### config.mk
export PLATFORM = ihp-sg13g2
export DESIGN_NAME = fp32_mant_mul_seq
export DESIGN_NICKNAME = d
export VERILOG_FILES = /design/src/rtl/fp_pkg.sv /design/src/rtl/fp32_unpack.sv /design/src/rtl/fp32_mant_mul_seq.sv
export SDC_FILE = /design/constraint.sdc
export NUM_CORES = 1
export LEC_CHECK = 0
export ABC_AREA = 1
export BUFFER_PORTS_ARGS = -buffer_cell sg13g2_buf_2
export CAP_MARGIN = 20
export CELL_PAD_IN_SITES_DETAIL_PLACEMENT = 0
export CELL_PAD_IN_SITES_GLOBAL_PLACEMENT = 1
export CORE_MARGIN = 20
export CORE_UTILIZATION = 44
export CTS_CLUSTER_DIAMETER = 80
export CTS_CLUSTER_SIZE = 8
export DETAILED_ROUTE_END_ITERATION = 7
export PLACE_DENSITY_LB_ADDON = 0.1
export SETUP_SLACK_MARGIN = 0.4
export SYNTH_ARGS = -nofsm -noshare
export SYNTH_HDL_FRONTEND = slang
export SYNTH_SLANG_ARGS = --single-unit
### constraint.sdc
create_clock -name clk -period 2.65 [get_ports clk]
set_clock_uncertainty 0.1 [all_clocks]
set_input_delay 0.265 -clock clk [delete_from_list [all_inputs] [get_ports clk]]
set_output_delay 0.265 -clock clk [all_outputs]
set_load 0.01 [all_outputs]
### src/rtl/fp_pkg.sv
// Shared FP32 constants, the unpacked-operand record and the multiplier FSM state type.
package fp_pkg;

  localparam int unsigned FP32_EXP_W   = 8;
  localparam int unsigned FP32_FRAC_W  = 23;
  localparam int          FP32_BIAS    = 127;
  localparam logic [7:0]  FP32_EXP_MAX = 8'hFF;
  localparam logic [31:0] FP32_QNAN    = 32'h7FC00000;

  typedef struct packed {
    logic        sign;
    logic [7:0]  exp;
    logic [23:0] mant;
    logic        is_zero;
    logic        is_inf;
    logic        is_nan;
    logic        is_denorm;
  } fp32_unpacked_t;

  typedef enum logic [1:0] {
    IDLE,
    BUSY,
    DONE
  } mul_state_t;

endpackage

### src/rtl/fp32_unpack.sv
// Combinational FP32 unpack: splits a word into sign, effective exponent and significand
// with the hidden bit restored, and classifies zero / inf / NaN / denormal.
module fp32_unpack
  import fp_pkg::*;
(
  input  logic [31:0]    i_word,
  output fp32_unpacked_t o_unp
);

  logic [7:0]  w_exp;
  logic [22:0] w_frac;

  assign w_exp  = i_word[FP32_FRAC_W +: FP32_EXP_W];
  assign w_frac = i_word[FP32_FRAC_W-1:0];

  always_comb begin
    o_unp           = '0;
    o_unp.sign      = i_word[31];
    o_unp.is_zero   = (w_exp == 8'd0) && (w_frac == '0);
    o_unp.is_denorm = (w_exp == 8'd0) && (w_frac != '0);
    o_unp.is_inf    = (w_exp == FP32_EXP_MAX) && (w_frac == '0);
    o_unp.is_nan    = (w_exp == FP32_EXP_MAX) && (w_frac != '0);
    // Denormals (and zero) use an effective exponent of 1 with no hidden bit.
    if (w_exp == 8'd0) begin
      o_unp.exp  = 8'd1;
      o_unp.mant = {1'b0, w_frac};
    end else begin
      o_unp.exp  = w_exp;
      o_unp.mant = {1'b1, w_frac};
    end
  end

endmodule

### src/rtl/fp32_mant_mul_seq.sv
// Sequential FP32 multiply front end: sign, clamped exponent sum, special-case flags and an
// iterative shift-add 24x24 significand product. Define FPMUL_EARLY_TERM_EN for early exit.
module fp32_mant_mul_seq
  import fp_pkg::*;
#(
  parameter int unsigned BITS_PER_CYCLE = 1
) (
  input  logic        clk,
  input  logic        rst,
  input  logic        in_valid,
  output logic        in_ready,
  input  logic [31:0] a,
  input  logic [31:0] b,
  output logic        out_valid,
  input  logic        out_ready,
  output logic [47:0] out_mant,
  output logic [7:0]  out_exp,
  output logic        out_sign,
  output logic        out_ovf,
  output logic        out_unf,
  output logic        out_zero,
  output logic        out_inf,
  output logic        out_nan
);

  localparam int unsigned NumIter = 24 / BITS_PER_CYCLE;
  localparam int unsigned CntW    = 5;

  fp32_unpacked_t w_ua, w_ub;

  fp32_unpack u_unpack_a (.i_word(a), .o_unp(w_ua));
  fp32_unpack u_unpack_b (.i_word(b), .o_unp(w_ub));

  mul_state_t r_state, w_state_nxt;
  logic [47:0] r_acc, w_acc_nxt;
  logic [23:0] r_ma, w_ma_nxt;
  logic [23:0] r_mb, w_mb_nxt;
  logic [CntW-1:0] r_cnt, w_cnt_nxt;
  logic [7:0] r_exp, w_exp_nxt;
  logic r_sign, w_sign_nxt;
  logic [4:0] r_flags, w_flags_nxt;  // {nan, inf, zero, ovf, unf}

  logic signed [9:0]         w_esum;
  logic [BITS_PER_CYCLE-1:0] w_digit;
  logic [47:0]               w_pp;
  logic                      w_is_nan, w_is_inf, w_is_zero;
  logic                      w_unused;

  assign w_esum = $signed({2'b00, w_ua.exp}) + $signed({2'b00, w_ub.exp}) - 10'(FP32_BIAS);
  assign w_digit = r_mb[23 -: BITS_PER_CYCLE];
  assign w_pp    = 48'(r_ma) * 48'(w_digit);

  assign w_is_nan  = w_ua.is_nan || w_ub.is_nan ||
                     (w_ua.is_inf && w_ub.is_zero) || (w_ua.is_zero && w_ub.is_inf);
  assign w_is_inf  = w_ua.is_inf || w_ub.is_inf;
  assign w_is_zero = w_ua.is_zero || w_ub.is_zero;
  assign w_unused  = w_ua.is_denorm ^ w_ub.is_denorm;

`ifdef FPMUL_EARLY_TERM_EN
  logic [5:0] w_shamt;
  assign w_shamt = 6'(r_cnt * BITS_PER_CYCLE);
`endif

  always_comb begin
    w_state_nxt = r_state;
    w_acc_nxt   = r_acc;
    w_ma_nxt    = r_ma;
    w_mb_nxt    = r_mb;
    w_cnt_nxt   = r_cnt;
    w_exp_nxt   = r_exp;
    w_sign_nxt  = r_sign;
    w_flags_nxt = r_flags;
    in_ready    = 1'b0;
    out_valid   = 1'b0;
    unique case (r_state)
      IDLE: begin
        in_ready = 1'b1;
        if (in_valid) begin
          w_sign_nxt  = w_ua.sign ^ w_ub.sign;
          w_acc_nxt   = '0;
          w_flags_nxt = '0;
          w_state_nxt = DONE;
          if (w_is_nan) begin
            w_flags_nxt[4] = 1'b1;
            w_exp_nxt      = FP32_EXP_MAX;
          end else if (w_is_inf) begin
            w_flags_nxt[3] = 1'b1;
            w_exp_nxt      = FP32_EXP_MAX;
          end else if (w_is_zero) begin
            w_flags_nxt[2] = 1'b1;
            w_exp_nxt      = 8'd0;
          end else begin
            if (w_esum >= 10'sd255) begin
              w_exp_nxt      = FP32_EXP_MAX;
              w_flags_nxt[1] = 1'b1;
            end else if (w_esum <= 10'sd0) begin
              w_exp_nxt      = 8'd0;
              w_flags_nxt[0] = 1'b1;
            end else begin
              w_exp_nxt = w_esum[7:0];
            end
            w_ma_nxt    = w_ua.mant;
            w_mb_nxt    = w_ub.mant;
            w_cnt_nxt   = CntW'(NumIter);
            w_state_nxt = BUSY;
          end
        end
      end
      BUSY: begin
        w_acc_nxt = (r_acc << BITS_PER_CYCLE) + w_pp;
        w_mb_nxt  = r_mb << BITS_PER_CYCLE;
        w_cnt_nxt = r_cnt - 1'b1;
        if (r_cnt == CntW'(1)) w_state_nxt = DONE;
`ifdef FPMUL_EARLY_TERM_EN
        // Remaining digits are all zero: apply the outstanding shifts in one step.
        if (r_mb == '0) begin
          w_acc_nxt   = r_acc << w_shamt;
          w_cnt_nxt   = '0;
          w_state_nxt = DONE;
        end
`endif
      end
      DONE: begin
        out_valid = 1'b1;
        if (out_ready) w_state_nxt = IDLE;
      end
      default: w_state_nxt = IDLE;
    endcase
  end

  always_ff @(posedge clk) begin
    if (rst) begin
      r_state <= IDLE;
    end else begin
      r_state <= w_state_nxt;
    end
  end

  always_ff @(posedge clk) begin
    if (rst) begin
      r_acc   <= '0;
      r_ma    <= '0;
      r_mb    <= '0;
      r_cnt   <= '0;
      r_exp   <= '0;
      r_sign  <= 1'b0;
      r_flags <= '0;
    end else begin
      r_acc   <= w_acc_nxt;
      r_ma    <= w_ma_nxt;
      r_mb    <= w_mb_nxt;
      r_cnt   <= w_cnt_nxt;
      r_exp   <= w_exp_nxt;
      r_sign  <= w_sign_nxt;
      r_flags <= w_flags_nxt;
    end
  end

  assign out_mant = r_acc;
  assign out_exp  = r_exp;
  assign out_sign = r_sign;
  assign out_nan  = r_flags[4];
  assign out_inf  = r_flags[3];
  assign out_zero = r_flags[2];
  assign out_ovf  = r_flags[1];
  assign out_unf  = r_flags[0];

endmodule
# Yosys cells after proc, flatten, opt, wreduce, memory -nomap -nowiden
# Index checks and enable logic that the tools add are counted.
# totals
elab_cells	93
regBits	117
output_inout_bits	64
input_bits	68
# op_classes
muxes	37
eq_ne	11
n_bitwise	4
n_lt_le_gt_ge	2
reduce_logical	26
multipliers	1
addsub	4
# ops
cell	count
2-to-1 mux 24 bit	4
one-hot mux 48 bit (2 select lines)	1
2-to-1 mux 32 bit	2
adder 48 x 25 -> 48 bit	1
2-to-1 mux 48 bit	1
one-hot mux 24 bit (2 select lines)	1
logical NOT 23 bit	2
nonzero test 23 bit	2
2-to-1 mux 8 bit	5
multiplier 24 x 1 -> 25 bit	1
2-to-1 mux 5 bit	4
equality test 8 bit (second input constant)	2
logical NOT 8 bit	2
2-to-1 mux 2 bit	7
inequality test 2 bit (second input constant)	6
>= comparator 10 x 9 -> 1 bit (second input constant)	1
less-or-equal comparator 10 x 1 -> 1 bit (second input constant)	1
one-hot mux 5 bit (2 select lines)	1
AND reduction 5 bit	2
subtractor 9 x 7 -> 10 bit (second input constant)	1
adder 8 x 8 -> 9 bit	1
logical AND 1 bit	8
2-to-1 mux 1 bit	8
one-hot mux 2 bit (3 select lines)	1
13 further kinds	20

# Depth between registers and ports, before layout
# Gate-level depths: netlist of the first run.
# logic_depth
word_depth	10
mapped_depth	27
depth_no_buf	26

# Cells and area by module
# A second synthesis of the first run with hierarchy kept.
# unflattened
cells_unflattened	1097
area_unflattened_um2	14096.0
# by_module_without_submodules
mod	area_each_um2	cells_each	n_inst	seq_area_each_um2
fp32_mant_mul_seq	12811.4	942	1	5731.7
fp32_unpack at u_unpack_a	660.4	77	1	0.0
fp32_unpack at u_unpack_b	624.2	78	1	0.0

# Least setup slack after synthesis of the first run
# OpenSTA, ideal clock, no wires.
# synth_timing
path_type	reg-to-reg
from	register r_mb[23]
to	register r_acc[46], in the netlist out_mant[46]
path_buffers	1
synth_period_minus_slack_ns	2.283
stages_incl_launch_ff	28
t_required_ns	2.429
t_arrival_ns	2.063
setup_ns	0.121
setup_slack_ns	0.367
cell_sequence	dfrbpq_1 -> buf_16 -> nand2_1 -> nand2_1 -> nand3_1 -> nand2_2 -> nand3_1 -> nand2_2 -> nand3_1 -> nand2_2 -> nand3_1 -> nand2_2 -> nand2_2 -> nand2_2 -> nand2_2 -> nand2_2 -> nand2_2 -> nand2_2 -> nand2_2 -> nand2_2 -> nand3_1 -> nor2_2 -> inv_4 -> nor3_2 -> nand2_2 -> nand2_2 -> nand2_2 -> a21oi_2
# synth_between
elab_chain_len	3
# synth_rtl
item	line_no	text
start: declaration	fp32_mant_mul_seq.sv:37	logic [23:0] r_mb, w_mb_nxt;
start signal: assignment	fp32_mant_mul_seq.sv:151	r_mb <= w_mb_nxt;
multiplier 24 x 1 -> 25 bit	fp32_mant_mul_seq.sv:51	assign w_pp = 48'(r_ma) * 48'(w_digit);
adder 48 x 25 -> 48 bit	fp32_mant_mul_seq.sv:110	w_acc_nxt = (r_acc << BITS_PER_CYCLE) + w_pp;
one-hot mux 48 bit (2 select lines)	fp32_mant_mul_seq.sv:75	unique case (r_state)
end signal: assignment	fp32_mant_mul_seq.sv:149	r_acc <= w_acc_nxt;
end: declaration	fp32_mant_mul_seq.sv:35	logic [47:0] r_acc, w_acc_nxt;
# No other way between the ends.
# A chain may end at the register's enable or synchronous reset.

# Final worst setup path of the first run
# layout_timing
from	register r_mb[23]
to	register r_acc[6], in the netlist out_mant[6]
# Same word-level chain as after synthesis.

==> results.ini, run 1 <==
[sta]
rsz0062_at_grt=true
tns_ns=-1.445
fin_crit_sh_pct=111.0
setup_violations=16
tightest_slew_ns=0.3453
relSlewSlack_pct=86.23
slew_violations=0
hold_viol=0
fmax_mhz=340.0
drv_fanout=1
period_needed_ns=2.941
timing.final.ws_setup_ns=-0.2915

[synth]
synth_cells=1009
ys.warnings.count=1
syn_area_per_cell_sq_um=13.22
yosys-top-cells-area=dfrbpq_1, a21oi_1, nand2_1, o21ai_1, inv_1
synthDistinctLibCells=36
synth_area_leader_cell=dfrbpq_1
synth_top_area_share_pct=42.98
syn_area_sq_mm=0.01334
synth-seq-cells=117
seq_area_frac_synth_pct=42.98

[placed_design]
place_inst=1280
place.gp.congestion=0.5540
port_buffers=131
dp.final_hpwl_microns=23180

[floorplanning]
die_h_microns=214.1
die_w_microns=214.1
start_util_pct=45.12
placementRows=45
tap_cells=0
pin_count=132
fp.dieArea_sq_mm=0.04584
core_sq_mm=0.02956

[grt]
track_usage_pct=9.361
grt_overflow=0
grt_max_degree=17
grt_pass1_wl_microns=49970
antenna_found_initial=0
first_global_vias=8001

[hold_path]
min_from=a[17]
hold_end=r_ma[17]
worst_hold_path_type=input pin to flop
whs_path_depth=3

[layout]
diodes=0
drive_above_1_share_pct=19.45
area_growth_pct=41.10
layout_common_cells=buf_1, a21oi_1, buf_2
layout_commonest_cell=buf_1
finalNonFillerCells=1517
fin_util_pct=63.66
fin_nets=1576

[routing]
antenna_left=0
firstDrtPassIters=4
wl_microns=33790
wl_per_cell_microns=22.27
drt_iter0_drc=430
vias=8281
drt-vias-per-instance=5.459
drc=0

[critical_path]
r2r-start=r_mb[23]
cp-start-kind=flop
path_class=flop to flop
cpPeakStageDelay_ns=0.25
arrival_ns=3.08
rrSetupSlack_ns=-0.29
crit_slowest_cell=dfrbpq_2
crit_required_ns=2.79
crit_top_cell=buf_1
r2r-end=out_mant[6]
r2r_cells=31
critPathMaxFanout=8
critPathCaptureType=flop

[clocking]
cts_buffers=49
clk_pin_slew_ns=0.02
cts_sinks=117
clk_latency_ns=0.37
htreeDepth=5
cts-root-buf=buf_8
cts_tree=built
ctsLongestPathBuffers=3

[pwr]
powerDensity_mw_per_mm2=305.6
ir_worst_vdd_mv=3.844
leakagePower_nw=777.3

[run_status]
violations=fanout limit, setup timing
outcome=finished with violations

[run]
drv_cap=0

[per-stage QoR]
step,setup WS (ns),cell area [sq um],power (W),hold slack (ns)
floorplan,0.3997,14180,0.003012,0.1764
global placement,0.01578,15470,0.003199,0.1956
detailed placement,-0.08091,15470,0.003207,0.2007
CTS,0.2666,18140,0.005754,0.0008257
global route,-0.4160,18820,0.005964,0.003379
finish,-0.2915,18820,0.005750,0.02540
[state kept, by name, summed over array words and instances, names as in the netlist]
name and flops:
r_flags 5, out_sign 1, out_exp 8, r_ma 24, r_cnt 5, r_state 2, r_mb 24, out_mant 48
[worst max-delay path by stage]
stage | start | endpoint | slack [ns] | cells after the start
floorplan | r_mb[23] | out_mant[46] | 0.40 | 27
global placement | b[27] | out_exp[5] | 0.02 | 26
detailed placement | b[27] | out_exp[5] | -0.08 | 26
CTS | r_mb[23] | out_mant[4] | 0.27 | 31
global route | r_mb[23] | out_mant[4] | -0.42 | 30
finish | r_mb[23] | out_mant[6] | -0.29 | 31
[where the power goes]
| part | internal (W) | switching, W | total [W] |
|---|---|---|---|
| clock network | 0.00180 | 0.000719 | 0.00252 |
| logic | 0.000229 | 0.000386 | 0.000615 |
| registers | 0.00256 | 0.0000545 | 0.00262 |
| total | 0.00459 | 0.00116 | 0.00575 |
[final cells by class]
class / instances / area [sq um]
flip-flops and latches: 117 / 5734
clock buffers: 49 / 1504
clock inverters: 11 / 59.88
multi-input cells: 719 / 6670
repair buffers: 377 / 3280
fillers: 1623 / 10740
inverters: 127 / 720.3
tie cells: 117 / 849.1
[repair_timing]
action                                 4_1_cts  5_1_grt
setup endpoints to repair                   31       81
gates resized for setup                     19       64
pin swaps                                   12       25
endpoints found under the hold margin       17        0
hold buffers                                15        0
setup buffers                              110       52
[synthesized netlist by cell type]
master,instances
nor2_2,4
inv_4,2
a21o_1,4
inv_1,123
buf_2,1
a22oi_1,3
nand2_1,152
inv_2,1
a21oi_2,2
xnor2_1,13
nand2b_2,1
nor4_1,14
or2_1,1
and3_1,10
nand2_2,18
xor2_1,10
buf_16,1
buf_1,39
and2_1,6
buf_4,2
nor3_1,25
buf_8,2
inv_8,1
dfrbpq_1,117
nor2_1,69
nand3_1,42
o21ai_1,114
a21oi_1,171
nor3_2,1
a221oi_1,4
tiehi,1
nand3b_1,9
nand4_1,9
nand2b_1,31
nor2b_2,1
nor2b_1,5
[per-layer routing]
| layer | GRT usage, % | wire length (microns) |
|---|---|---|
| Metal2 | 23.91 | 18020 |
| Metal3 | 14.15 | 13500 |
| Metal4 | 0.5359 | 2257 |
| Metal5 | 0 | 11 |
[cells by family (layout without fill, tap and decap cells)]
group / count (synthesis) / in the layout / share of synthesized area [%]
XOR/XNOR: 23 / 23 / 2.503
AO/OA/AOI/OAI: 298 / 298 / 20.67
other: 1 / 117 / 0.05442
buffers and inverters: 172 / 564 / 8.476
flip-flops: 117 / 117 / 42.98
AND/OR/NAND/NOR: 398 / 398 / 25.32
[worst max-delay path, delay by kind of cell, from the launching register on]
family,cells,cell delay (ns)
AOI/OAI and AO/OA,2,0.18
buffers and inverters,24,1.71
DFF,1,0.25
and+or+nand+nor,5,0.56
Power figures use the tool's default switching activity.
==> run 2: changes to the inputs <==
Settings changed: ABC_AREA 1 to not set, CORE_UTILIZATION 44 to 45, CTS_CLUSTER_SIZE 8 to 7.
==> results.ini, run 2 <==
[clocking]
cts_buffers=49
htreeDepth=5
cts_sinks=117
clk_latency_ns=0.37
ctsLongestPathBuffers=3
clk_pin_slew_ns=0.03
cts-root-buf=buf_8
cts_tree=built

[routing]
drc=0
vias=7873
routed-wl-metal3_microns=14050
drt_iter0_drc=337
firstDrtPassIters=4
wl_per_cell_microns=22.79
wl_metal2_microns=17660
metal4WireLength_microns=544
drt-vias-per-instance=5.564
antenna_left=0
wl_microns=32250

[sta]
period_needed_ns=2.083
hold_viol=0
rsz0062_at_grt=false
setup_violations=0
slew_violations=0
fin_crit_sh_pct=78.61
tns_ns=0
drv_fanout=1
tightest_slew_ns=0.3986
fmax_mhz=480.0
relSlewSlack_pct=84.10

[critical_path]
path_class=flop to flop
arrival_ns=2.22
cp_cell_sequence=a22oi_1 -> o21ai_1 -> buf_2 -> a21oi_2 -> o21ai_1 -> nand3_1 -> nand2_2 -> a22oi_1 -> o21ai_1 -> buf_4 -> buf_1 -> nand3_1 -> xor2_1 -> o21ai_1
cpPeakStageDelay_ns=0.23
crit_required_ns=2.79
critPathCaptureType=flop
critPathMaxFanout=7
worst-path-buf-inv=3
rrSetupSlack_ns=0.57
r2r-end=out_mant[44]
cp-start-kind=flop
r2r_cells=14
cp_top_family=compound AO/OA/AOI/OAI gates
crit_slowest_cell=dfrbpq_1
crit_top_cell=o21ai_1
cp_num_cells=14
r2r-start=out_mant[0]

[floorplanning]
fp.dieArea_sq_mm=0.04855
die_h_microns=220.3
core_sq_mm=0.03198
pin_count=132
start_util_pct=45.76
die_w_microns=220.3
placementRows=47
tap_cells=0

[grt]
grt_max_degree=17
antenna_found_initial=0
grt_pass1_wl_microns=51240
first_global_vias=8104
grt_overflow=0
track_usage_pct=8.943

[placed_design]
dp.final_hpwl_microns=25190
place_inst=1322
place.gp.congestion=0.5462
port_buffers=131

[pwr]
leakagePower_nw=918.7
powerDensity_mw_per_mm2=309.2
ir_worst_vdd_mv=6.762

[synth]
synthDistinctLibCells=33
yosys.cell_count.top_type=nand2_1
synth_cells=1085
seq_area_frac_synth_pct=39.17
syn_area_per_cell_sq_um=13.49
synth_flop_cell=dfrbpq_1
synth_area_leader_cell=dfrbpq_1
synth.top_cells.by_count=nand2_1, dfrbpq_1, a21oi_1
yosys-top-cells-area=dfrbpq_1, nand2_1, a21oi_1, o21ai_1, nor2_1
syn_area_sq_mm=0.01463
synth-seq-cells=117
ys.warnings.count=1
synth_top_area_share_pct=39.17

[layout]
finalNonFillerCells=1415
fin_util_pct=58.22
drive_above_1_share_pct=14.63
diodes=0
layout_commonest_cell=nand2_1
num-fill-cells=1876
largest_register_ffs=48
area_growth_pct=27.21
layout_common_cells=nand2_1, buf_2, tiehi
fin_nets=1474

[hold_path]
min_from=a[1]
worst_hold_path_type=input pin to flop
whs_path_depth=3
hold_end=r_ma[1]

[run]
drv_cap=0

[run_status]
outcome=finished with violations
violations=fanout limit

-- run 2: cell types whose count changed after synthesis, moves of 37 or more --
cell,previous run,this run
nand2_1,152,207
nor2_1,69,106
a21oi_1,171,109
xor2_1,10,49
a22oi_1,3,42
inv_1,123,23
-- run 2: tightest hold or removal path: stages --
cell and delay [ns]:
buf_2 0.06, nand2_1 0.05, a21oi_1 0.06
-- run 2: cell type report --
type                            count  area, sq um  area share [%]
Multi-Input combinational cell    846         8009           43.02
Sequential cell                   117         5737           30.82
Inverter                           24        132.5          0.7114
Tie cell                          117        849.1           4.561
Clock inverter                     11        59.88          0.3216
Timing Repair Buffer              251         2326           12.49
Clock buffer                       49         1504           8.079
-- run 2: worst max path at each step --
stage / startpoint / endpoint / slack, ns
final: out_mant[0] / out_mant[44] / 0.57
after global routing: out_mant[5] / out_mant[23] / 0.41
after CTS: out_mant[0] / out_mant[23] / 0.41
after detailed placement: out_mant[0] / out_mant[32] / 0.31
after global placement: out_mant[0] / out_mant[32] / 0.35
after floorplan: out_mant[0] / out_mant[47] / 0.63
-- run 2: power breakdown --
group          internal (W)  switching, W
registers           0.00254     0.0000667
logic              0.000241      0.000378
clock network       0.00180      0.000728
total               0.00458       0.00117
-- run 2: metal layers --
layer	global-route usage, %	share of wire, %	up-vias
Metal3	14.05	44	104
Metal2	22.58	55	3495
Metal1	-	-	4274
Metal4	0.1007	1.7	0
Metal5	0	0	-
-- run 2: logic make-up (layout without fill, tap and decap cells) --
group / count (synthesis) / in the layout / share of synthesized area, %
buf+inv: 121 / 335 / 6.460
simple gates: 503 / 503 / 28.75
flops: 117 / 117 / 39.17
mux: 3 / 3 / 0.3720
other cells: 1 / 117 / 0.04960
compound gates: 255 / 255 / 16.77
xor+xnor: 85 / 85 / 8.431
-- run 2: what timing repair did --
action                     in CTS  in global routing
gates cloned                    0                  0
hold endpoints to repair       24                  0
gates resized for setup         0                 13
hold buffers                   24                  0
setup buffers                   1                  8
pin swaps                       1                  6
setup endpoints to repair      18                 51
-- run 2: per-stage QoR --
stage | hold slack, ns | cell area (sq um) | power [W] | setup WS, ns
CTS | 0.01278 | 18490 | 0.005782 | 0.4058
floorplan | 0.1731 | 15480 | 0.003012 | 0.6261
global route | 0.02351 | 18620 | 0.005975 | 0.4053
detailed placement | 0.1896 | 16520 | 0.003218 | 0.3080
global placement | 0.1858 | 16520 | 0.003218 | 0.3478
finish | 0.02076 | 18620 | 0.005756 | 0.5668
